This run uses the IHP SG13G2 PDK with a modified .lib file. The gates' delay, capacitance and power values were changed, so the results differ from those of the original IHP SG13G2. The other PDK files (.lef, .gds, wire RC) are unchanged.

===== src/rtl/rect_fill_pkg.sv =====
// rect_fill shared types: FSM states, command modes, latched command.
// Coordinates are held at XY_W bits so clip sums never wrap.
package rect_fill_pkg;

  localparam int XY_W = 16;
  localparam int COLOR_W = 16;

  localparam logic MODE_FILL = 1'b0;
  localparam logic MODE_XOR = 1'b1;

  typedef enum logic [2:0] {
    IDLE,
    CLIP,
    FILL,
    XRD,
    XWR,
    DONE
  } state_t;

  typedef logic [XY_W-1:0] coord_t;

  typedef struct packed {
    coord_t x0;
    coord_t y0;
    coord_t w;
    coord_t h;
    logic [COLOR_W-1:0] color;
    logic mode;
  } rect_cmd_t;

  function automatic logic [XY_W:0] clip_end(
    input coord_t org,
    input coord_t len,
    input int lim
  );
    logic [XY_W:0] sum;
    logic [XY_W:0] cap;
    sum = {1'b0, org} + {1'b0, len};
    cap = (XY_W+1)'(lim);
    return (sum > cap) ? cap : sum;
  endfunction

endpackage


===== src/rtl/rect_fill_if.sv =====
// Command handshake between the core and the rectangle fill engine.
// master = command sender, slave = engine.
interface rect_fill_if #(
  parameter int X_BITS = 9,
  parameter int Y_BITS = 8,
  parameter int COLOR_BITS = 3
);

  logic                  cmd_valid;
  logic                  cmd_ready;
  logic [X_BITS-1:0]     cmd_x0;
  logic [X_BITS-1:0]     cmd_w;
  logic [Y_BITS-1:0]     cmd_y0;
  logic [Y_BITS-1:0]     cmd_h;
  logic [COLOR_BITS-1:0] cmd_color;
  logic                  cmd_mode;

  modport master (
    output cmd_valid, cmd_x0, cmd_w,
    output cmd_y0, cmd_h, cmd_color, cmd_mode,
    input  cmd_ready
  );

  modport slave (
    input  cmd_valid, cmd_x0, cmd_w,
    input  cmd_y0, cmd_h, cmd_color, cmd_mode,
    output cmd_ready
  );

endinterface


===== src/rtl/rect_cursor.sv =====
// Raster cursor over a clipped rectangle: load, advance, last-pixel flag.
// Row wrap returns x to the left edge and steps y.
module rect_cursor
  import rect_fill_pkg::*;
#(
  parameter int X_BITS = 9,
  parameter int Y_BITS = 8
) (
  input  logic              clk,
  input  logic              reset,
  input  logic              load,
  input  logic              adv,
  input  logic [X_BITS-1:0] x0,
  input  logic [Y_BITS-1:0] y0,
  input  logic [XY_W:0]     x_end,
  input  logic [XY_W:0]     y_end,
  output logic [X_BITS-1:0] x,
  output logic [Y_BITS-1:0] y,
  output logic              last
);

  logic [XY_W:0] x_nx;
  logic [XY_W:0] y_nx;
  logic          row_end;

  assign x_nx = (XY_W+1)'(x) + (XY_W+1)'(1);
  assign y_nx = (XY_W+1)'(y) + (XY_W+1)'(1);
  assign row_end = (x_nx == x_end);
  assign last = row_end && (y_nx == y_end);

  always_ff @(posedge clk) begin
    if (reset) begin
      x <= '0;
      y <= '0;
    end else if (load) begin
      x <= x0;
      y <= y0;
    end else if (adv) begin
      if (row_end) begin
        x <= x0;
        y <= y + Y_BITS'(1);
      end else begin
        x <= x + X_BITS'(1);
      end
    end
  end

endmodule


===== src/rtl/rect_fill_engine.sv =====
// Rectangle fill engine: clips a command to the canvas, walks it in raster order.
// Define RECT_FILL_XOR_EN to build the read-modify-write XOR mode.
module rect_fill_engine
  import rect_fill_pkg::*;
#(
  parameter int IMAGE_WIDTH  = 320,
  parameter int IMAGE_HEIGHT = 240,
  parameter int COLOR_BITS   = 3,
  parameter int X_BITS       = 9,
  parameter int Y_BITS       = 8
) (
  input  logic                     clk,
  input  logic                     reset,
  rect_fill_if.slave               cmd,
  output logic                     wr_en,
  output logic [X_BITS-1:0]        wr_x,
  output logic [Y_BITS-1:0]        wr_y,
  output logic [COLOR_BITS-1:0]    wr_data,
  output logic [X_BITS-1:0]        rd_x,
  output logic [Y_BITS-1:0]        rd_y,
  input  logic [COLOR_BITS-1:0]    rd_data,
  output logic                     busy,
  output logic                     done,
  output logic [X_BITS+Y_BITS-1:0] pixel_count
);

  state_t state_q;
  state_t state_d;
  rect_cmd_t cmd_q;

  logic                  accept;
  logic                  empty;
  logic                  last;
  logic                  load;
  logic [XY_W:0]         x_end;
  logic [XY_W:0]         y_end;
  logic [X_BITS-1:0]     cur_x;
  logic [Y_BITS-1:0]     cur_y;
  logic [COLOR_BITS-1:0] color;
  logic                  unused_bits;

  assign accept = cmd.cmd_valid && cmd.cmd_ready;
  assign color = cmd_q.color[COLOR_BITS-1:0];
  assign x_end = clip_end(cmd_q.x0, cmd_q.w, IMAGE_WIDTH);
  assign y_end = clip_end(cmd_q.y0, cmd_q.h, IMAGE_HEIGHT);

  assign empty = (cmd_q.w == '0) || (cmd_q.h == '0)
    || ({1'b0, cmd_q.x0} >= (XY_W+1)'(IMAGE_WIDTH))
    || ({1'b0, cmd_q.y0} >= (XY_W+1)'(IMAGE_HEIGHT));

  always_ff @(posedge clk) begin
    if (reset) begin
      cmd_q <= '0;
    end else if (accept) begin
      cmd_q.x0 <= XY_W'(cmd.cmd_x0);
      cmd_q.y0 <= XY_W'(cmd.cmd_y0);
      cmd_q.w <= XY_W'(cmd.cmd_w);
      cmd_q.h <= XY_W'(cmd.cmd_h);
      cmd_q.color <= COLOR_W'(cmd.cmd_color);
`ifdef RECT_FILL_XOR_EN
      cmd_q.mode <= cmd.cmd_mode;
`else
      cmd_q.mode <= MODE_FILL;
`endif
    end
  end

  always_ff @(posedge clk) begin
    if (reset) state_q <= IDLE;
    else state_q <= state_d;
  end

  always_comb begin
    state_d = state_q;
    unique case (state_q)
      IDLE: if (cmd.cmd_valid) state_d = CLIP;
      CLIP: begin
        state_d = empty ? DONE : FILL;
`ifdef RECT_FILL_XOR_EN
        if (!empty && cmd_q.mode == MODE_XOR)
          state_d = XRD;
`endif
      end
      FILL: if (last) state_d = DONE;
`ifdef RECT_FILL_XOR_EN
      XRD: state_d = XWR;
      XWR: state_d = last ? DONE : XRD;
`endif
      DONE: state_d = IDLE;
      default: state_d = IDLE;
    endcase
  end

  assign load = (state_q == CLIP);
  assign wr_en = (state_q == FILL) || (state_q == XWR);
  assign busy = (state_q != IDLE);
  assign cmd.cmd_ready = (state_q == IDLE);
  assign done = (state_q == DONE);
  assign wr_x = cur_x;
  assign wr_y = cur_y;

  always_comb begin
    wr_data = '0;
    unique case (1'b1)
      (state_q == FILL): wr_data = color;
`ifdef RECT_FILL_XOR_EN
      (state_q == XWR): wr_data = rd_data ^ color;
`endif
      default: wr_data = '0;
    endcase
  end

`ifdef RECT_FILL_XOR_EN
  assign rd_x = cur_x;
  assign rd_y = cur_y;
  assign unused_bits = ^{cmd_q.color, cmd_q.mode};
`else
  assign rd_x = '0;
  assign rd_y = '0;
  assign unused_bits = ^{cmd_q.color, cmd_q.mode, rd_data, cmd.cmd_mode};
`endif

  // count is per command: cleared on entry to CLIP, held after DONE
  always_ff @(posedge clk) begin
    if (reset) pixel_count <= '0;
    else if (load) pixel_count <= '0;
    else if (wr_en) pixel_count <= pixel_count + (X_BITS+Y_BITS)'(1);
  end

  rect_cursor #(
    .X_BITS(X_BITS),
    .Y_BITS(Y_BITS)
  ) u_cursor (
    .clk   (clk),
    .reset (reset),
    .load  (load),
    .adv   (wr_en),
    .x0    (cmd_q.x0[X_BITS-1:0]),
    .y0    (cmd_q.y0[Y_BITS-1:0]),
    .x_end (x_end),
    .y_end (y_end),
    .x     (cur_x),
    .y     (cur_y),
    .last  (last)
  );

endmodule


===== src/flat_wrapper.sv =====
// flat-port wrapper written by rule: the top's interface ports become plain ports
module rect_fill_engine_flat import rect_fill_pkg::*;
#(
  parameter int IMAGE_WIDTH  = 320,
  parameter int IMAGE_HEIGHT = 240,
  parameter int COLOR_BITS   = 3,
  parameter int X_BITS       = 9,
  parameter int Y_BITS       = 8
)
  (clk, reset, wr_en, wr_x, wr_y, wr_data, rd_x, rd_y, rd_data, busy, done, pixel_count, cmd_cmd_valid, cmd_cmd_x0, cmd_cmd_w, cmd_cmd_y0, cmd_cmd_h, cmd_cmd_color, cmd_cmd_mode, cmd_cmd_ready);
  rect_fill_if #(.X_BITS(X_BITS), .Y_BITS(Y_BITS), .COLOR_BITS(COLOR_BITS)) cmd_i ();
  input  logic clk;
  input  logic reset;
  output logic wr_en;
  output logic [X_BITS-1:0] wr_x;
  output logic [Y_BITS-1:0] wr_y;
  output logic [COLOR_BITS-1:0] wr_data;
  output logic [X_BITS-1:0] rd_x;
  output logic [Y_BITS-1:0] rd_y;
  input  logic [COLOR_BITS-1:0] rd_data;
  output logic busy;
  output logic done;
  output logic [X_BITS+Y_BITS-1:0] pixel_count;
  input wire logic [$bits(cmd_i.cmd_valid)-1:0] cmd_cmd_valid;
  input wire logic [$bits(cmd_i.cmd_x0)-1:0] cmd_cmd_x0;
  input wire logic [$bits(cmd_i.cmd_w)-1:0] cmd_cmd_w;
  input wire logic [$bits(cmd_i.cmd_y0)-1:0] cmd_cmd_y0;
  input wire logic [$bits(cmd_i.cmd_h)-1:0] cmd_cmd_h;
  input wire logic [$bits(cmd_i.cmd_color)-1:0] cmd_cmd_color;
  input wire logic [$bits(cmd_i.cmd_mode)-1:0] cmd_cmd_mode;
  output wire logic [$bits(cmd_i.cmd_ready)-1:0] cmd_cmd_ready;
  assign cmd_i.cmd_valid = cmd_cmd_valid;
  assign cmd_i.cmd_x0 = cmd_cmd_x0;
  assign cmd_i.cmd_w = cmd_cmd_w;
  assign cmd_i.cmd_y0 = cmd_cmd_y0;
  assign cmd_i.cmd_h = cmd_cmd_h;
  assign cmd_i.cmd_color = cmd_cmd_color;
  assign cmd_i.cmd_mode = cmd_cmd_mode;
  assign cmd_cmd_ready = cmd_i.cmd_ready;
  rect_fill_engine #(.IMAGE_WIDTH(IMAGE_WIDTH), .IMAGE_HEIGHT(IMAGE_HEIGHT), .COLOR_BITS(COLOR_BITS), .X_BITS(X_BITS), .Y_BITS(Y_BITS)) u_core (.clk(clk), .reset(reset), .cmd(cmd_i), .wr_en(wr_en), .wr_x(wr_x), .wr_y(wr_y), .wr_data(wr_data), .rd_x(rd_x), .rd_y(rd_y), .rd_data(rd_data), .busy(busy), .done(done), .pixel_count(pixel_count));
endmodule

===== config.mk =====
export PLATFORM = ihp-sg13g2
export DESIGN_NAME = rect_fill_engine_flat
export DESIGN_NICKNAME = d
export VERILOG_FILES = /design/src/rtl/rect_fill_pkg.sv /design/src/rtl/rect_fill_if.sv /design/src/rtl/rect_cursor.sv /design/src/rtl/rect_fill_engine.sv /design/src/flat_wrapper.sv
export SDC_FILE = /design/constraint.sdc
export NUM_CORES = 1
export LEC_CHECK = 0
export BUFFER_PORTS_ARGS = -buffer_cell sg13g2_buf_4
export CAP_MARGIN = 20
export CORE_UTILIZATION = 40
export CTS_CLUSTER_DIAMETER = 60
export DETAILED_ROUTE_END_ITERATION = 12
export GPL_TIMING_DRIVEN = 0
export LIB_FILES = /design/modified/sg13g2_stdcell_typ_1p20V_25C.lib
export PLACE_DENSITY_LB_ADDON = 0.2
export SLEW_MARGIN = 20
export SYNTH_ARGS = -nofsm -noshare
export SYNTH_HDL_FRONTEND = slang
export SYNTH_SLANG_ARGS = --single-unit

===== constraint.sdc =====
create_clock -name clk -period 2.4 [get_ports clk]
set_input_delay 0.24 -clock clk [delete_from_list [all_inputs] [get_ports clk]]
set_output_delay 0.24 -clock clk [all_outputs]
set_load 0.02 [all_outputs]

===== ihp-sg13g2_excerpts/config.mk =====
# Some lines of ihp-sg13g2/config.mk
# A value set with ?= is a default, which the design's own settings replace.
export DONT_USE_CELLS += \
sg13g2_lgcp_1 \
sg13g2_sighold \
sg13g2_slgcp_1 \
sg13g2_dfrbp_2
export MIN_ROUTING_LAYER    ?= Metal2
export MAX_ROUTING_LAYER    ?= Metal5

===== ihp-sg13g2_excerpts/tech.lef =====
# Some lines of ihp-sg13g2/lef/sg13g2_tech.lef
LAYER Metal2
  TYPE ROUTING ;
  DIRECTION VERTICAL ;
  PITCH 0.48 ;
  WIDTH 0.20 ;
END Metal2
LAYER Metal3
  TYPE ROUTING ;
  DIRECTION HORIZONTAL ;
  PITCH 0.42 ;
  WIDTH 0.20 ;
END Metal3
LAYER Metal4
  TYPE ROUTING ;
  DIRECTION VERTICAL ;
  PITCH 0.48 ;
  WIDTH 0.20 ;
END Metal4
LAYER Metal5
  TYPE ROUTING ;
  DIRECTION HORIZONTAL ;
  PITCH 0.42 ;
  WIDTH 0.20 ;
END Metal5
# Some lines of ihp-sg13g2/lef/sg13g2_stdcell.lef
SITE CoreSite
  CLASS CORE ;
  SIZE 0.48 BY 3.78 ;
END CoreSite

===== ihp-sg13g2_excerpts/setRC.tcl =====
# Some lines of ihp-sg13g2/setRC.tcl
# Resistance in kohm and capacitance in pF, per um of wire. Final timing uses extracted values instead.
set_layer_rc -layer Metal2 -resistance 2.53519E-03 -capacitance 1.69121E-04
set_layer_rc -layer Metal3 -resistance 1.54329E-03 -capacitance 1.82832E-04
set_layer_rc -layer Metal4 -resistance 6.31424E-04 -capacitance 1.66454E-04
set_layer_rc -layer Metal5 -resistance 6.84051E-04 -capacitance 8.57431E-05
set_wire_rc -signal -resistance 2.07259E-03 -capacitance 1.73072E-04
set_wire_rc -clock -resistance 2.48603E-03 -capacitance 1.44812E-04

===== ihp-sg13g2_excerpts/modified/cells.lib =====
/* Modified .lib (not the original IHP SG13G2 values) */
/* An excerpt, not the whole library; the values are the modified ones that the flow read. It holds,
   for a selection of cell families, the type with the most total area after synthesis of the first
   run. It also covers part of the worst setup path after synthesis of the first run. Some of that
   path's arcs have their delay table, with only the index points near the path's slews and loads.
   Of an arc's conditions, only those that set its delay on the path are kept. Further tables are
   examples, with their first few index points only. Other cells, attributes and tables are omitted.
   */
/* /design/modified/sg13g2_stdcell_typ_1p20V_25C.lib (modified) */
library (sg13g2_stdcell_typ_1p20V_25C) {
  delay_model : table_lookup;
  capacitive_load_unit (1,pf);
  leakage_power_unit : "1pW";
  time_unit : "1ns";
  voltage_unit : "1V";
  input_threshold_pct_fall : 50;
  input_threshold_pct_rise : 50;
  nom_voltage : 1.2;
  output_threshold_pct_fall : 50;
  output_threshold_pct_rise : 50;
  slew_lower_threshold_pct_fall : 20;
  slew_lower_threshold_pct_rise : 20;
  slew_upper_threshold_pct_fall : 80;
  slew_upper_threshold_pct_rise : 80;
  power_lut_template (POWER_7x7ds1) {
    variable_1 : input_transition_time;
    variable_2 : total_output_net_capacitance;
  }
  lu_table_template (TIMING_DELAY_7x7ds1) {
    variable_1 : input_net_transition;
    variable_2 : total_output_net_capacitance;
  }
  power_lut_template (passive_POWER_7x1ds1) {
    variable_1 : input_transition_time;
  }
  cell (sg13g2_a21oi_1) {
    area : 9.072;
    cell_leakage_power : 164.847;
    pin (Y) {
      direction : "output";
      function : "!((A1*A2)+B1)";
      internal_power () {
        related_pin : "B1";
        rise_power (POWER_7x7ds1) {
          index_1 ("0.0186, 0.0966");
          index_2 ("0.001, 0.0234, 0.039");
          values ( \
            "0.00134492, 0.00161325, 0.0015885", \
            "0.00130927, 0.00146401, 0.00149281" \
          );
        }
      }
    }
    pin (A1) {
      direction : "input";
      capacitance : 0.00349615;
    }
    pin (A2) {
      direction : "input";
      capacitance : 0.00353741;
    }
    pin (B1) {
      direction : "input";
      capacitance : 0.00333882;
    }
  }
  cell (sg13g2_a22oi_1) {
    area : 10.8486;
    pin (Y) {
      direction : "output";
      function : "!((A1*A2)+(B1*B2))";
      timing () {
        related_pin : "A1";
        timing_sense : negative_unate;
        timing_type : combinational;
        when : "(A2 * B1)";
        cell_fall (TIMING_DELAY_7x7ds1) {
          index_1 ("0.0186, 0.0966, 0.174");
          index_2 ("0.001, 0.0234");
          values ( \
            "0.0413746, 0.129893", \
            "0.0707602, 0.168989", \
            "0.089714, 0.203781" \
          );
        }
      }
    }
    pin (A1) {
      direction : "input";
      capacitance : 0.00360019;
    }
    pin (A2) {
      direction : "input";
      capacitance : 0.003591;
    }
    pin (B1) {
      direction : "input";
      capacitance : 0.00352393;
    }
    pin (B2) {
      direction : "input";
      capacitance : 0.00349785;
    }
  }
  cell (sg13g2_and2_1) {
    area : 9.072;
    cell_leakage_power : 399.069;
    pin (X) {
      direction : "output";
      function : "(A*B)";
    }
    pin (A) {
      direction : "input";
      capacitance : 0.00266969;
    }
    pin (B) {
      direction : "input";
      capacitance : 0.00266293;
    }
  }
  cell (sg13g2_and4_1) {
    area : 14.5152;
    pin (X) {
      direction : "output";
      function : "(A*B*C*D)";
      timing () {
        related_pin : "B";
        timing_sense : positive_unate;
        timing_type : combinational;
        cell_fall (TIMING_DELAY_7x7ds1) {
          index_1 ("0.0186, 0.0966");
          index_2 ("0.001, 0.0234, 0.039");
          values ( \
            "0.0607438, 0.1115, 0.142256", \
            "0.0937473, 0.145402, 0.176328" \
          );
        }
      }
    }
    pin (A) {
      direction : "input";
      capacitance : 0.00248826;
    }
    pin (B) {
      direction : "input";
      capacitance : 0.00262058;
    }
    pin (C) {
      direction : "input";
      capacitance : 0.00261575;
    }
    pin (D) {
      direction : "input";
      capacitance : 0.00262411;
    }
  }
  cell (sg13g2_buf_1) {
    area : 7.2576;
    cell_leakage_power : 264.761;
    pin (X) {
      direction : "output";
      function : "A";
    }
    pin (A) {
      direction : "input";
      capacitance : 0.00289714;
    }
  }
  cell (sg13g2_buf_4) {
    area : 14.5152;
    pin (X) {
      direction : "output";
      function : "A";
      timing () {
        related_pin : "A";
        timing_sense : positive_unate;
        timing_type : combinational;
        cell_rise (TIMING_DELAY_7x7ds1) {
          index_1 ("0.0966, 0.174");
          index_2 ("0.001, 0.0936");
          values ( \
            "0.0900496, 0.151483", \
            "0.113655, 0.177067" \
          );
        }
      }
    }
    pin (A) {
      direction : "input";
      capacitance : 0.00473875;
    }
  }
  cell (sg13g2_dfrbpq_1) {
    area : 48.9888;
    cell_leakage_power : 847.457;
    pin (Q) {
      direction : "output";
      function : "IQ";
      timing () {
        related_pin : "CLK";
        timing_sense : non_unate;
        timing_type : rising_edge;
        cell_rise (TIMING_DELAY_7x7ds1) {
          index_1 ("0.0186, 0.0966");
          index_2 ("0.001, 0.0234");
          values ( \
            "0.112545, 0.15952", \
            "0.139596, 0.186985" \
          );
        }
      }
    }
    pin (CLK) {
      direction : "input";
      capacitance : 0.00279738;
      internal_power () {
        rise_power (passive_POWER_7x1ds1) {
          index_1 ("0.0186, 0.0966, 0.174");
          values ( \
            "0.0101631, 0.00980766, 0.00983195" \
          );
        }
      }
    }
    pin (D) {
      direction : "input";
      capacitance : 0.00143382;
    }
    pin (RESET_B) {
      direction : "input";
      capacitance : 0.00513753;
    }
    ff (IQ,IQN) {
      clear : "RESET_B'";
      clocked_on : "CLK";
      next_state : "D";
    }
  }
  cell (sg13g2_inv_1) {
    area : 5.4432;
    cell_leakage_power : 138.607;
    pin (Y) {
      direction : "output";
      function : "!(A)";
      timing () {
        related_pin : "A";
        timing_sense : negative_unate;
        timing_type : combinational;
        cell_rise (TIMING_DELAY_7x7ds1) {
          index_1 ("0.0186, 0.0966");
          index_2 ("0.001, 0.0234, 0.039");
          values ( \
            "0.0261172, 0.107819, 0.162734", \
            "0.0505884, 0.161771, 0.218874" \
          );
        }
      }
    }
    pin (A) {
      direction : "input";
      capacitance : 0.00278143;
    }
  }
  cell (sg13g2_mux2_1) {
    area : 18.144;
    cell_leakage_power : 339.948;
    pin (X) {
      direction : "output";
      function : "(!S*A0)+(S*A1)";
      timing () {
        related_pin : "S";
        timing_sense : negative_unate;
        timing_type : combinational;
        when : "(A0 * !A1)";
        cell_fall (TIMING_DELAY_7x7ds1) {
          index_1 ("0.0966, 0.174, 0.3294");
          index_2 ("0.001, 0.0234");
          values ( \
            "0.134154, 0.185638", \
            "0.150747, 0.202139", \
            "0.17455, 0.226015" \
          );
        }
      }
    }
    pin (A0) {
      direction : "input";
      capacitance : 0.00330885;
    }
    pin (A1) {
      direction : "input";
      capacitance : 0.00343269;
    }
    pin (S) {
      direction : "input";
      capacitance : 0.00600987;
    }
  }
  cell (sg13g2_nand2_1) {
    area : 7.2576;
    cell_leakage_power : 147.867;
    pin (Y) {
      direction : "output";
      function : "!(A*B)";
      internal_power () {
        related_pin : "B";
        rise_power (POWER_7x7ds1) {
          index_1 ("0.0186, 0.0966, 0.174");
          index_2 ("0.001, 0.0234");
          values ( \
            "0.00122762, 0.00132047", \
            "0.00113161, 0.0012348", \
            "0.00120483, 0.00119599" \
          );
        }
      }
    }
    pin (A) {
      direction : "input";
      capacitance : 0.00256848;
    }
    pin (B) {
      direction : "input";
      capacitance : 0.00265053;
    }
  }
  cell (sg13g2_nand2_2) {
    area : 10.8864;
    pin (Y) {
      direction : "output";
      function : "!(A*B)";
      timing () {
        related_pin : "A";
        timing_sense : negative_unate;
        timing_type : combinational;
        cell_fall (TIMING_DELAY_7x7ds1) {
          index_1 ("0.174, 0.3294");
          index_2 ("0.001, 0.0468");
          values ( \
            "0.041717, 0.142032", \
            "0.0526715, 0.181068" \
          );
        }
      }
    }
    pin (A) {
      direction : "input";
      capacitance : 0.00497654;
    }
    pin (B) {
      direction : "input";
      capacitance : 0.00508469;
    }
  }
  cell (sg13g2_nor2_1) {
    area : 7.2576;
    cell_leakage_power : 179.944;
    pin (Y) {
      direction : "output";
      function : "!(A+B)";
    }
    pin (A) {
      direction : "input";
      capacitance : 0.00370963;
    }
    pin (B) {
      direction : "input";
      capacitance : 0.00356125;
    }
  }
  cell (sg13g2_nor4_2) {
    area : 21.7728;
    pin (Y) {
      direction : "output";
      function : "!(A+B+C+D)";
      timing () {
        related_pin : "A";
        timing_sense : negative_unate;
        timing_type : combinational;
        cell_rise (TIMING_DELAY_7x7ds1) {
          index_1 ("0.0186, 0.0966");
          index_2 ("0.001, 0.0468");
          values ( \
            "0.0978595, 0.33978", \
            "0.120261, 0.362666" \
          );
        }
      }
    }
    pin (A) {
      direction : "input";
      capacitance : 0.00702583;
    }
    pin (B) {
      direction : "input";
      capacitance : 0.00697494;
    }
    pin (C) {
      direction : "input";
      capacitance : 0.00691991;
    }
    pin (D) {
      direction : "input";
      capacitance : 0.00675144;
    }
  }
  cell (sg13g2_o21ai_1) {
    area : 9.072;
    cell_leakage_power : 198.825;
    pin (Y) {
      direction : "output";
      function : "!((A1+A2)*B1)";
      timing () {
        related_pin : "A1";
        timing_sense : negative_unate;
        timing_type : combinational;
        cell_rise (TIMING_DELAY_7x7ds1) {
          index_1 ("0.0186, 0.0966, 0.174");
          index_2 ("0.001, 0.0234, 0.039");
          values ( \
            "0.0447838, 0.14983, 0.221759", \
            "0.0638834, 0.171541, 0.24366", \
            "0.0763023, 0.190123, 0.262505" \
          );
        }
      }
    }
    pin (A1) {
      direction : "input";
      capacitance : 0.00340527;
    }
    pin (A2) {
      direction : "input";
      capacitance : 0.00337401;
    }
    pin (B1) {
      direction : "input";
      capacitance : 0.00324173;
    }
  }
  cell (sg13g2_or4_1) {
    area : 14.5152;
    cell_leakage_power : 261.87;
    pin (X) {
      direction : "output";
      function : "(A+B+C+D)";
      timing () {
        related_pin : "C";
        timing_sense : positive_unate;
        timing_type : combinational;
        cell_fall (TIMING_DELAY_7x7ds1) {
          index_1 ("0.0186, 0.0966, 0.174");
          index_2 ("0.001, 0.0234");
          values ( \
            "0.1679, 0.255406", \
            "0.193784, 0.281934", \
            "0.215363, 0.304377" \
          );
        }
      }
    }
    pin (A) {
      direction : "input";
      capacitance : 0.00336421;
    }
    pin (B) {
      direction : "input";
      capacitance : 0.0032463;
    }
    pin (C) {
      direction : "input";
      capacitance : 0.00320371;
    }
    pin (D) {
      direction : "input";
      capacitance : 0.00309698;
    }
  }
  cell (sg13g2_tiehi) {
    area : 7.2576;
    cell_leakage_power : 87.6798;
    pin (L_HI) {
      direction : "output";
      function : "1";
    }
  }
  cell (sg13g2_xnor2_1) {
    area : 14.5152;
    cell_leakage_power : 381.743;
    pin (Y) {
      direction : "output";
      function : "!(A^B)";
      timing () {
        related_pin : "A";
        timing_sense : non_unate;
        timing_type : combinational;
        cell_rise (TIMING_DELAY_7x7ds1) {
          index_1 ("0.0186, 0.0966");
          index_2 ("0.001, 0.0234, 0.039");
          values ( \
            "0.0571159, 0.195736, 0.290164", \
            "0.0860347, 0.229512, 0.324323" \
          );
        }
      }
    }
    pin (A) {
      direction : "input";
      capacitance : 0.00483474;
    }
    pin (B) {
      direction : "input";
      capacitance : 0.00437595;
    }
  }
}

Results with the modified .lib:
## Cells and area after synthesis of the first run, for the excerpt's cell types

Instances and area:

| cell | number | total area (µm²) |
|---|---|---|
| dfrbpq_1 | 74 | 3,625.2 |
| nand2_1 | 119 | 863.7 |
| a21oi_1 | 76 | 689.5 |
| xnor2_1 | 34 | 493.5 |
| nor2_1 | 66 | 479.0 |
| buf_1 | 58 | 420.9 |
| o21ai_1 | 42 | 381.0 |
| and2_1 | 22 | 199.6 |
| inv_1 | 28 | 152.4 |
| and4_1 | 9 | 130.6 |
| or4_1 | 8 | 116.1 |
| a22oi_1 | 10 | 108.5 |
| buf_4 | 6 | 87.1 |
| nor4_2 | 4 | 87.1 |
| mux2_1 | 4 | 72.6 |
| nand2_2 | 2 | 21.8 |
| tiehi | 1 | 7.3 |
| other types (22) | 224 | 2,612.7 |
| all cells | 787 | 10,548.5 |

## Slew, load and delay along the worst setup path after synthesis of the first run

OpenSTA, ideal clock, no wires.

- Path kind: register -> register
- Clock arrival at the launching flip-flop: 0.0000 ns

Arc by arc:

| cell | pins | edge in and out | input transition (ns) | output load (pF) | arc delay (ns) | output arrival (ns) |
|---|---|---|---|---|---|---|
| dfrbpq_1 | CLK to Q | rise to rise | 0.0000 | 0.0112 | 0.1273 | 0.1273 |
| buf_8 | A to X | rise to rise | 0.0404 | 0.0282 | 0.0617 | 0.1890 |
| a22oi_1 | A1 to Y | rise to fall | 0.0228 | 0.0098 | 0.0779 | 0.2669 |
| or4_1 | C to X | fall to fall | 0.0780 | 0.0096 | 0.2214 | 0.4883 |
| and2_1 | A to X | fall to fall | 0.0638 | 0.0033 | 0.0718 | 0.5602 |
| buf_2 | A to X | fall to fall | 0.0201 | 0.0176 | 0.0672 | 0.6274 |
| and4_1 | B to X | fall to fall | 0.0318 | 0.0032 | 0.0714 | 0.6987 |
| a221oi_1 | C1 to Y | fall to rise | 0.0230 | 0.0049 | 0.0854 | 0.7842 |
| buf_4 | A to X | rise to rise | 0.1225 | 0.0277 | 0.1159 | 0.9000 |
| a221oi_1 | B1 to Y | rise to fall | 0.0387 | 0.0105 | 0.0884 | 0.9884 |
| nor3_2 | A to Y | fall to rise | 0.1075 | 0.0131 | 0.1336 | 1.1220 |
| mux2_1 | S to X | rise to fall | 0.1066 | 0.0108 | 0.1588 | 1.2808 |
| nor4_2 | A to Y | fall to rise | 0.0448 | 0.0224 | 0.2182 | 1.4990 |
| nand2_2 | A to Y | rise to fall | 0.2201 | 0.0077 | 0.0608 | 1.5598 |
| buf_4 | A to X | fall to fall | 0.0461 | 0.0341 | 0.0790 | 1.6388 |
| or4_1 | C to X | fall to fall | 0.0330 | 0.0026 | 0.1788 | 1.8176 |
| and4_1 | C to X | fall to fall | 0.0412 | 0.0014 | 0.0751 | 1.8927 |

- Arrival time: 1.8927 ns
- Data required time: 2.3158 ns
- Slack: 0.4231 ns

Results with the modified .lib:
==> qor.yml, run 1 <==
outcome: "finished with violations"
violations: "fanout limit"
grt_usage_pct: 8.44
num_tap_cells: 0
holdPathEnd: "u_core.cmd_q[54]"
h-tree-depth: 4
relSlewSlack_pct: 88.1
pin_count: 102
ys_types: 39
total_power_w: 0.00570
core_area_sq_um: 25700
ys_seq_area_share_pct: 34.4
dp_slack_ns: -0.143
ff_latch_area_sq_um: 3630
startpoint_type: "flip-flop"
cp.arrival_ns: 2.46
multi_input_area_sq_um: 6070
power.density_nw_per_um2: 420
cpPeakStageDelay_ns: 0.23
worstReg2RegEnd: "u_core.u_cursor.y[2]"
r2r_start: "u_core.cmd_q[33]"
cts.sinks: 74
drive_gt1_share_pct: 13.2
rows: 42
fmax_mhz: 439
vdd_drop_max_mv: 16.1
whs_ns: 0.113
worst_path_max_delay_cell: "or4_1"
insertion_delay_ns: 0.26
crit_chain: "buf_8, buf_4, a22oi_1, or4_1, a221oi_1, or4_1, nand4_1, a221oi_1, or3_2, a21oi_2, nor4_2, buf_2, nand2_2, buf_4, buf_2, or3_1, and3_1"
antenna_found_initial: 0
synth_area_sq_um: 10500
final_cell_mix: "nand2_1, buf_1, buf_4"
clock_path_buffers: 2
setup_viol: 0
routed_wl_mm: 24.3
clk_pin_slew_worst_paths_ns: 0.02
dieArea_sq_um: 39000
avgSynthCellArea_sq_um: 13.4
fin_crit_sh_pct: 95.0
min_path_type: "in2reg"
worstHoldStart: "cmd_cmd_y0[5]"
layoutNonFillerInstCount: 1032
maxCapViolations: 0
wire_per_inst_microns: 23.5
finalHoldViolCount: 0
cts_buffers: 17
tritoncts: "done"
worst_slack_ns: 0.120
endpoint_kind: "flip-flop"
worst_ep_required_time_ns: 2.58
io_buffers: 80
ff2ff_path_depth: 17
num_vias: 5963
nets: 1072
r2r_slack_ns: 0.12
slew_violations: 0
first_global_vias: 6098
drv_fanout: 1
tightest_slew_ns: 0.299
final_common_cell: "nand2_1"
clock-root-buffer: "buf_8"
crit_path_max_fanout: 8
critPathKind: "reg2reg"
fill_cells: 1534
grt_pass1_wl_mm: 38.2
finalCriticalPeriod_ns: 2.28
gp_congestion: 0.524
initial_core_util_pct: 41.1
clock_skew_ns: 0.00858
grt_max_degree: 17
syn_inst: 787
p_leak_nw: 1340
postRouteAntennaNets: 0
yosys_warnings: 1
antenna_cells: 0
vias_per_cell: 5.78
dr.pass1.iters: 5
placed_cells: 991
die_h_microns: 197
drc: 0
synth_seq_cells: 74
post-dp-hpwl_mm: 19.4
drt_iter0_drc: 307
setup_tns_ns: 0
grt.overflow.total: 0
whs_path_depth: 3
area_delta_synth_final_pct: 28.6
fp.dieW_microns: 197
==> critical path, delay by kind of cell, from the launching register on <==
family	cells	cell delay [ns]
flops	1	0.14
simple gates	8	1.12
compound gates	4	0.52
buf+inv	5	0.41
==> metal layers <==
layer	global-route usage, %	wire (microns)	share of wire [%]
Metal2	19.6	11900	49
Metal3	14.6	11800	49
Metal4	0	595	2.5
Metal5	0	18	0.074
==> logic make-up after synthesis <==
logic type / after synthesis / share of synthesized area [%]
other: 2 / 0.138
and+or+nand+nor: 382 / 32.8
muxes: 4 / 0.688
DFF: 74 / 34.4
AOI/OAI and AO/OA: 167 / 16.4
xor gates and xnor gates: 56 / 7.71
buffers and inverters: 102 / 7.95
==> area by class of cell <==
cell class	count	share of cell area [%]
Multi-Input combinational cell	609	44.8
Sequential cell	74	26.7
Clock buffer	23	5.84
Tie cell	91	4.87
Timing Repair Buffer	133	11.6
Inverter	28	1.12
Buffer	74	5.06
==> power breakdown <==
group / internal [W] / total, W / switching (W)
Clock: 0.00108 / 0.00156 / 0.000488
Combinational: 0.000774 / 0.00209 / 0.00132
Sequential: 0.00184 / 0.00204 / 0.000203
Total: 0.00369 / 0.00570 / 0.00201
==> state kept, by name (all words and copies together) (netlist names) <==
signal              flops
u_core.cmd_q           37
u_core.pixel_count     17
u_core.state_q          3
u_core.u_cursor.y       8
u_core.u_cursor.x       9
==> per-stage QoR <==
stage               instance area (sq um)  utilization, %
floorplan                           11200               -
global route                        13600            52.8
global placement                    12400            48.1
CTS                                 13500            52.4
detailed placement                  12600            49.1
finish                              13600            52.8
==> cell usage after synthesis <==
master    number  share of area, %
or3_2          1              0.14
or2_1         10              0.86
nand4_1       17               1.8
inv_1         28               1.4
and3_1        14               1.7
or4_1          8               1.1
buf_1         58               4.0
nand2b_1       9              0.77
a21o_2         1              0.14
dfrbpq_1      74                34
nor2b_1        9              0.77
nand3b_1       5              0.60
nor4_2         4              0.83
a21oi_2        2              0.28
a21o_1        11               1.3
a221oi_1      25               3.4
and4_1         9               1.2
nor4_1        15               1.5
and2_1        22               1.9
or2_2          1              0.10
nor2_1        66               4.5
a22oi_1       10               1.0
tielo          1             0.069
nor3_2         2              0.31
xor2_1        22               3.0
tiehi          1             0.069
o21ai_1       42               3.6
nand2_2        2              0.21
or3_1          9               1.1
nor3_1        23               2.0
buf_4          6              0.83
buf_2          4              0.34
a21oi_1       76               6.5
and2_2         1              0.10
nand3_1       36               3.1
mux2_1         4              0.69
xnor2_1       34               4.7
nand2_1      119               8.2
buf_8          6               1.3
==> how the worst max path moves through the flow <==
stage / end / from / slack [ns] / cells after the start
after floorplan: u_core.u_cursor.y[4] / u_core.cmd_q[33] / 0.42 / 16
after global placement: u_core.state_q[2] / u_core.cmd_q[33] / 0.12 / 16
after detailed placement: u_core.u_cursor.x[3] / u_core.cmd_q[33] / -0.14 / 18
after CTS: u_core.u_cursor.x[3] / u_core.cmd_q[65] / 0.009 / 18
after global routing: u_core.u_cursor.y[2] / u_core.cmd_q[33] / -0.01 / 17
final: u_core.u_cursor.y[2] / u_core.cmd_q[33] / 0.12 / 17
==> timing repair <==
item,CTS,global route
setup buffers,6,12
hold buffers,0,0
setup endpoints to repair,15,17
pin swaps,5,14
gates resized for setup,1,7
No activity file was read; power rests on OpenSTA's default activity.
==> inputs of run 2 (changes only) <==
==> constraint.sdc (replaced) <==
create_clock -name clk -period 2.2 [get_ports clk]
set_input_delay 0.22 -clock clk [delete_from_list [all_inputs] [get_ports clk]]
set_output_delay 0.22 -clock clk [all_outputs]
set_load 0.02 [all_outputs]
Results with the modified .lib:
==> qor.yml, run 2 (synthesis gave the netlist of run 1 again) <==
outcome: "finished with violations"
violations: "fanout limit, setup timing"
first_global_vias: 6164  # +1.1%
min_path_type: "in2reg"
antenna_cells: 0  # unchanged
setup_viol: 1  # +1
vdd_drop_max_mv: 17.7  # +9.5%
worst_ep_required_time_ns: 2.36  # -0.22 ns
grt_max_degree: 17  # unchanged
clock_skew_ns: 0.00852  # -0.0000567 ns
relSlewSlack_pct: 88.4  # +0.27 points
nets: 1104  # +3.0%
post-dp-hpwl_mm: 19.4  # unchanged
clock_path_buffers: 2  # unchanged
core_area_sq_um: 25700  # unchanged
rows: 42  # unchanged
cp_common_cell: "a221oi_1"
clk_pin_slew_worst_paths_ns: 0.02  # about the same
maxCapViolations: 0  # unchanged
ff_latch_area_sq_um: 3630  # +0.15%
final_common_cell: "buf_1"
drc: 0  # unchanged
startpoint_type: "flip-flop"
final_util_pct: 54.4  # +1.6 points
crit_path_max_fanout: 8  # unchanged
dr_wl_metal3_mm: 11.9  # +0.79%
grt_usage_pct: 8.53  # +0.085 points
worst_slack_ns: -0.00553  # -0.126 ns
insertion_delay_ns: 0.26  # about the same
fill_cells: 1523  # -0.72%
postRouteAntennaNets: 0  # unchanged
cp.arrival_ns: 2.36  # -0.10 ns
finalHoldViolCount: 0  # unchanged
pin_count: 102  # unchanged
grt_pass1_wl_mm: 38.6  # +1.1%
cts_hold_buf: 0  # unchanged
fmax_mhz: 453  # +3.4%
fp.dieW_microns: 197  # unchanged
num_tap_cells: 0  # unchanged
drt_iter0_drc: 273  # -11%
top_register: "u_core.cmd_q"
crit_chain: "buf_8, buf_4, and2_2, a221oi_1, buf_2, nor3_2, nor3_2, a221oi_1, buf_4, a221oi_1, buf_2, nor3_2, mux2_1, nor4_2, buf_2, buf_8, nand4_1, buf_1, a221oi_1"
drive_gt1_share_pct: 15.8  # +2.6 points
cts.sinks: 74  # unchanged
fin_crit_sh_pct: 100  # +5.3 points
grt.overflow.total: 0  # unchanged
top_regs: "u_core.cmd_q: 37 flops, u_core.pixel_count: 17 flops, u_core.u_cursor.x: 9 flops"
initial_core_util_pct: 41.1  # unchanged
h-tree-depth: 4  # unchanged
endpoint_kind: "flip-flop"
largest_register_ffs: 37  # unchanged
setup_tns_ns: -0.00553  # -0.00553 ns
clock-root-buffer: "buf_8"
wl_metal2_mm: 12.2  # +2.6%
area_delta_synth_final_pct: 32.4
vias_per_cell: 5.77  # -0.18%
final_cell_mix: "buf_1, nand2_1, buf_4"
tritoncts: "done"
p_leak_nw: 1320  # -1.8%
gp_congestion: 0.524  # unchanged
tightest_slew_ns: 0.292  # -0.00689 ns
critPathKind: "reg2reg"
cpPeakStageDelay_ns: 0.17  # -0.06 ns
cts_buffers: 17  # unchanged
grt_setup_unrepaired: "true"
finalCriticalPeriod_ns: 2.21  # -0.0744 ns
worst_path_max_delay_cell: "mux2_1"
slew_violations: 0  # unchanged
antenna_found_initial: 0  # unchanged
dieArea_sq_um: 39000  # unchanged
drv_fanout: 1  # unchanged
dr.pass1.iters: 4  # -1
wire_per_inst_microns: 23.4  # -0.61%
die_h_microns: 197  # unchanged
num_vias: 6137  # +2.9%
highest_layer: "Metal5"
multi_input_area_sq_um: 6140  # +1.2%
routed_wl_mm: 24.9  # +2.5%
power.density_nw_per_um2: 456  # +8.6%
io_buffers: 80  # unchanged
metal4WireLength_microns: 811  # +36%
==> run 2: changes by cell type in the layout (fill, tap and decap cells not counted), sizes merged <==
cell  delta
buf     +32
==> run 2: area by class of cell <==
cell class | count | share of cell area, %
Buffer | 71 | 4.59
Sequential cell | 74 | 26.0
Inverter | 28 | 1.12
Multi-Input combinational cell | 609 | 44.0
Clock buffer | 23 | 5.68
Tie cell | 91 | 4.73
Timing Repair Buffer | 168 | 13.9
==> run 2: final timing paths <==
kind | startpoint | to | slack [ns] | cells after the start
max | u_core.cmd_q[65] | u_core.state_q[0] | -0.006 | 19
min | cmd_cmd_y0[5] | u_core.cmd_q[54] | 0.09 | 3
max reg2reg | u_core.cmd_q[65] | u_core.state_q[0] | -0.006 | 19
min reg2reg | u_core.cmd_q[2] | u_core.cmd_q[2] | 0.22 | 2
==> run 2: where the power goes <==
| part | switching, W | total [W] | internal [W] |
|---|---|---|---|
| Sequential | 0.000225 | 0.00223 | 0.00201 |
| Clock | 0.000535 | 0.00171 | 0.00117 |
| Combinational | 0.00149 | 0.00242 | 0.000935 |
| Total | 0.00225 | 0.00637 | 0.00412 |
==> run 2: metrics by stage <==
step           instances  hold WS, ns  cell area (sq um)  power (W)  worst slack [ns]
2_1_floorplan        876        0.204              11200    0.00367             0.223
3_3_place_gp         956        0.210              12400    0.00435           -0.0827
3_5_place_dp         991        0.219              12600    0.00446            -0.343
4_1_cts             1033       0.0714              13600    0.00626           0.00272
5_1_grt             1064       0.0689              14000    0.00673            -0.105
6_report            1064       0.0917              14000    0.00637          -0.00553
==> run 2: routing by layer <==
layer,global-route usage (%),up-vias
Metal4,0,2
Metal5,0,-
Metal2,20.0,2767
Metal3,14.7,129
Metal1,-,3239
==> run 2: what timing repair did <==
item	in CTS	in global routing
gates resized for setup	9	37
pin swaps	14	45
setup endpoints to repair	19	23
setup buffers	19	34
==> run 2: critical path: cells and delay by family, from the launching register on <==
kind,cells,cell delay (ns)
multiplexers,1,0.17
AND/OR/NAND/NOR,6,0.65
buffers and inverters,8,0.70
flip-flops,1,0.14
AO/OA/AOI/OAI,4,0.42
==> inputs of run 3 (changes only) <==
--- a/config.mk
+++ b/config.mk
@@ -5,9 +5,11 @@
 export SDC_FILE = /design/constraint.sdc
 export NUM_CORES = 1
 export LEC_CHECK = 0
+export ABC_AREA = 1
 export BUFFER_PORTS_ARGS = -buffer_cell sg13g2_buf_4
 export CAP_MARGIN = 20
 export CORE_UTILIZATION = 40
+export CTS_BUF_LIST = sg13g2_buf_16
 export CTS_CLUSTER_DIAMETER = 60
 export DETAILED_ROUTE_END_ITERATION = 12
 export GPL_TIMING_DRIVEN = 0
Results with the modified .lib:
==> qor.yml, run 3 <==
r2r_start: "u_core.cmd_q[35]"
drv_fanout: 1  # unchanged
syn_inst: 699  # -11%
yosys_warnings: 1  # unchanged
p_leak_nw: 1150  # -13%
power.density_nw_per_um2: 525  # +15%
startpoint: "u_core.cmd_q[35]"
yosys.area_share.simple_pct: 30.0  # -2.8 points
fin_crit_sh_pct: 84.9  # -15 points
largest_register_ffs: 37  # unchanged
drc: 0  # unchanged
yosysTopAreaCellShare_pct: 40.7  # +6.4 points
worstHoldStart: "reset"
avgSynthCellArea_sq_um: 12.7  # -5.0%
cts_resized: 0  # -9
cpPeakStageDelay_ns: 0.17  # about the same
first_global_vias: 4580  # -26%
dieArea_sq_um: 33900  # -13%
relSlewSlack_pct: 89.6  # +1.2 points
routed_wl_mm: 18.0  # -27%
tritoncts: "done"
grt.overflow.total: 0  # unchanged
critPathKind: "reg2reg"
rows: 39  # -7.1%
nets: 952  # -14%
setup_viol: 0  # -1
pin_count: 102  # unchanged
total_power_w: 0.00613  # -3.7%
worst_path_max_delay_cell: "buf_1"
area_delta_synth_final_pct: 31.0
wire_per_inst_microns: 19.8  # -15%
fmax_mhz: 535  # +18%
synth_area_sq_um: 8900  # -16%
insertion_delay_ns: 0.19  # -0.07 ns
dr.pass1.iters: 5  # +1
synthTopCellsByArea: "dfrbpq_1, nand2_1, inv_1, o21ai_1, nand3_1"
tightest_slew_ns: 0.261  # -0.0311 ns
cts.sinks: 74  # unchanged
drt_iter0_drc: 126  # -54%
postRouteAntennaNets: 0  # unchanged
ys_types: 32  # -18%
worst_slack_ns: 0.332  # +0.337 ns
cts_hold_buf: 0  # unchanged
initial_core_util_pct: 40.6  # -0.50 points
finalHoldViolCount: 0  # unchanged
worst_ep_required_time_ns: 2.30  # -0.06 ns
synth_comb_area_leader: "simple AND/OR/NAND/NOR gates"
vdd_drop_max_mv: 17.9  # +1.2%
startpoint_type: "flip-flop"
min_path_type: "in2reg"
grt_max_degree: 17  # unchanged
gp_congestion: 0.515  # -1.8%
top_register: "u_core.cmd_q"
top_regs: "u_core.cmd_q: 37 flops, u_core.pixel_count: 17 flops, u_core.u_cursor.x: 9 flops"
synthMuxAreaShare_pct: 0  # -0.69 points
clock-root-buffer: "buf_16"
yosysMostFrequentCell: "nand2_1"
num_vias: 4475  # -27%
maxCapViolations: 0  # unchanged
cts_buffers: 17  # unchanged
post-dp-hpwl_mm: 15.2  # -22%
clock_skew_ns: 0.0148  # +0.00623 ns
grt_pass1_wl_mm: 28.4  # -26%
drive_gt1_share_pct: 18.6  # +2.9 points
antenna_found_initial: 0  # unchanged
grt_usage_pct: 7.42  # -1.1 points
slew_violations: 0  # unchanged
synthXorXnorAreaFrac_pct: 4.40  # -3.3 points
antenna_cells: 0  # unchanged
finalCriticalPeriod_ns: 1.87  # -0.337 ns
clock_path_buffers: 2  # unchanged
ys.flop_type: "dfrbpq_1"
grt_setup_unrepaired: "false"
h-tree-depth: 4  # unchanged
dp_slack_ns: 0.321  # +0.664 ns
endpoint_kind: "flip-flop"
ys_seq_area_share_pct: 40.7  # +6.4 points
die_h_microns: 184  # -6.7%
yosys.area.top_type: "dfrbpq_1"
final_cell_mix: "nand2_1, inv_1, buf_4"
num_tap_cells: 0  # unchanged
final_common_cell: "nand2_1"
core_area_sq_um: 21900  # -15%
synth_compound_area_share_pct: 12.3  # -4.1 points
setup_tns_ns: 0  # +0.00553 ns
cp.arrival_ns: 1.97  # -0.39 ns
violations: "fanout limit"
crit_chain: "xor2_1, xnor2_1, nand3_1, nand2b_1, nand2b_1, nand2b_1, nand2_1, nand2_2, nand2_2, buf_1, nor2b_2, nand3_1, nand2_1, nand2_1, nor2_1, nand2_2, nand2_2, buf_8, buf_1, inv_8, nand2_1, nand3_1, nand2b_2, inv_2"
outcome: "finished with violations"
clk_pin_slew_worst_paths_ns: 0.02  # about the same
fp.dieW_microns: 184  # -6.7%
synthTopCellsByCount: "nand2_1, inv_1, dfrbpq_1"
crit_path_max_fanout: 8  # unchanged
post-cts-setup-buffers: 0  # -19
io_buffers: 80  # unchanged
synth_seq_cells: 74  # unchanged
vias_per_cell: 4.91  # -15%
run 3: changes by cell type in the layout (fill, tap and decap cells not counted), sizes merged, moves of 25 or more:
cell	before	now
nor2	66	32
inv	28	137
buf	262	155
a221oi	25	0
a21oi	78	45
o21ai	42	69
nand2	121	173
run 3: final cells by class:
cell class                 count  area, sq um
buffer                        37          339
clock buffer                  17          771
clock inverter                 6         32.7
fill                        1311        10300
inverter                     131          764
multi-input combinational    455         4160
sequential                    74         3630
tie                           91          660
timing repair buffer         101         1310
run 3: final timing paths:
path                                              to  slack (ns)  cells past startpoint
worst min register to register       u_core.cmd_q[1]        0.24                      2
worst max-delay path            u_core.u_cursor.x[2]        0.33                     24
worst max register to register  u_core.u_cursor.x[2]        0.33                     24
worst min-delay path               u_core.state_q[2]        0.15                      2
run 3: where the power goes:
part | internal, W | total [W] | switching, W
combinational | 0.000786 | 0.00214 | 0.00136
clock | 0.00118 | 0.00170 | 0.000517
sequential | 0.00210 | 0.00229 | 0.000182
run 3: critical path: cells and delay by family (launching register included):
kind / cells / cell delay [ns]
flops: 1 / 0.16
xor+xnor: 2 / 0.31
simple gates: 17 / 0.88
buf+inv: 5 / 0.44
run 3: layer usage:
| layer | GRT usage, % | wire length [microns] |
|---|---|---|
| Metal5 | 0 | 0 |
| Metal4 | 0.119 | 665 |
| Metal3 | 12.0 | 8160 |
| Metal2 | 18.2 | 9210 |
run 3: metrics by stage:
stage | std cells | hold slack (ns) | utilization, % | cell area [sq um]
global route | 912 | 0.108 | 53.2 | 11700
global placement | 868 | 0.241 | 48.8 | 10700
finish | 912 | 0.150 | 53.2 | 11700
floorplan | 788 | 0.229 | - | 9550
detailed placement | 889 | 0.246 | 49.5 | 10900
CTS | 912 | 0.125 | 53.2 | 11700
run 3: cells by family (layout without fill, tap and decap cells):
| family | Yosys count | count (layout) |
|---|---|---|
| buffers and inverters | 168 | 292 |
| other | 2 | 91 |
| XOR/XNOR | 27 | 27 |
| AND/OR/NAND/NOR | 313 | 313 |
| AO/OA/AOI/OAI | 115 | 115 |
| flip-flops | 74 | 74 |
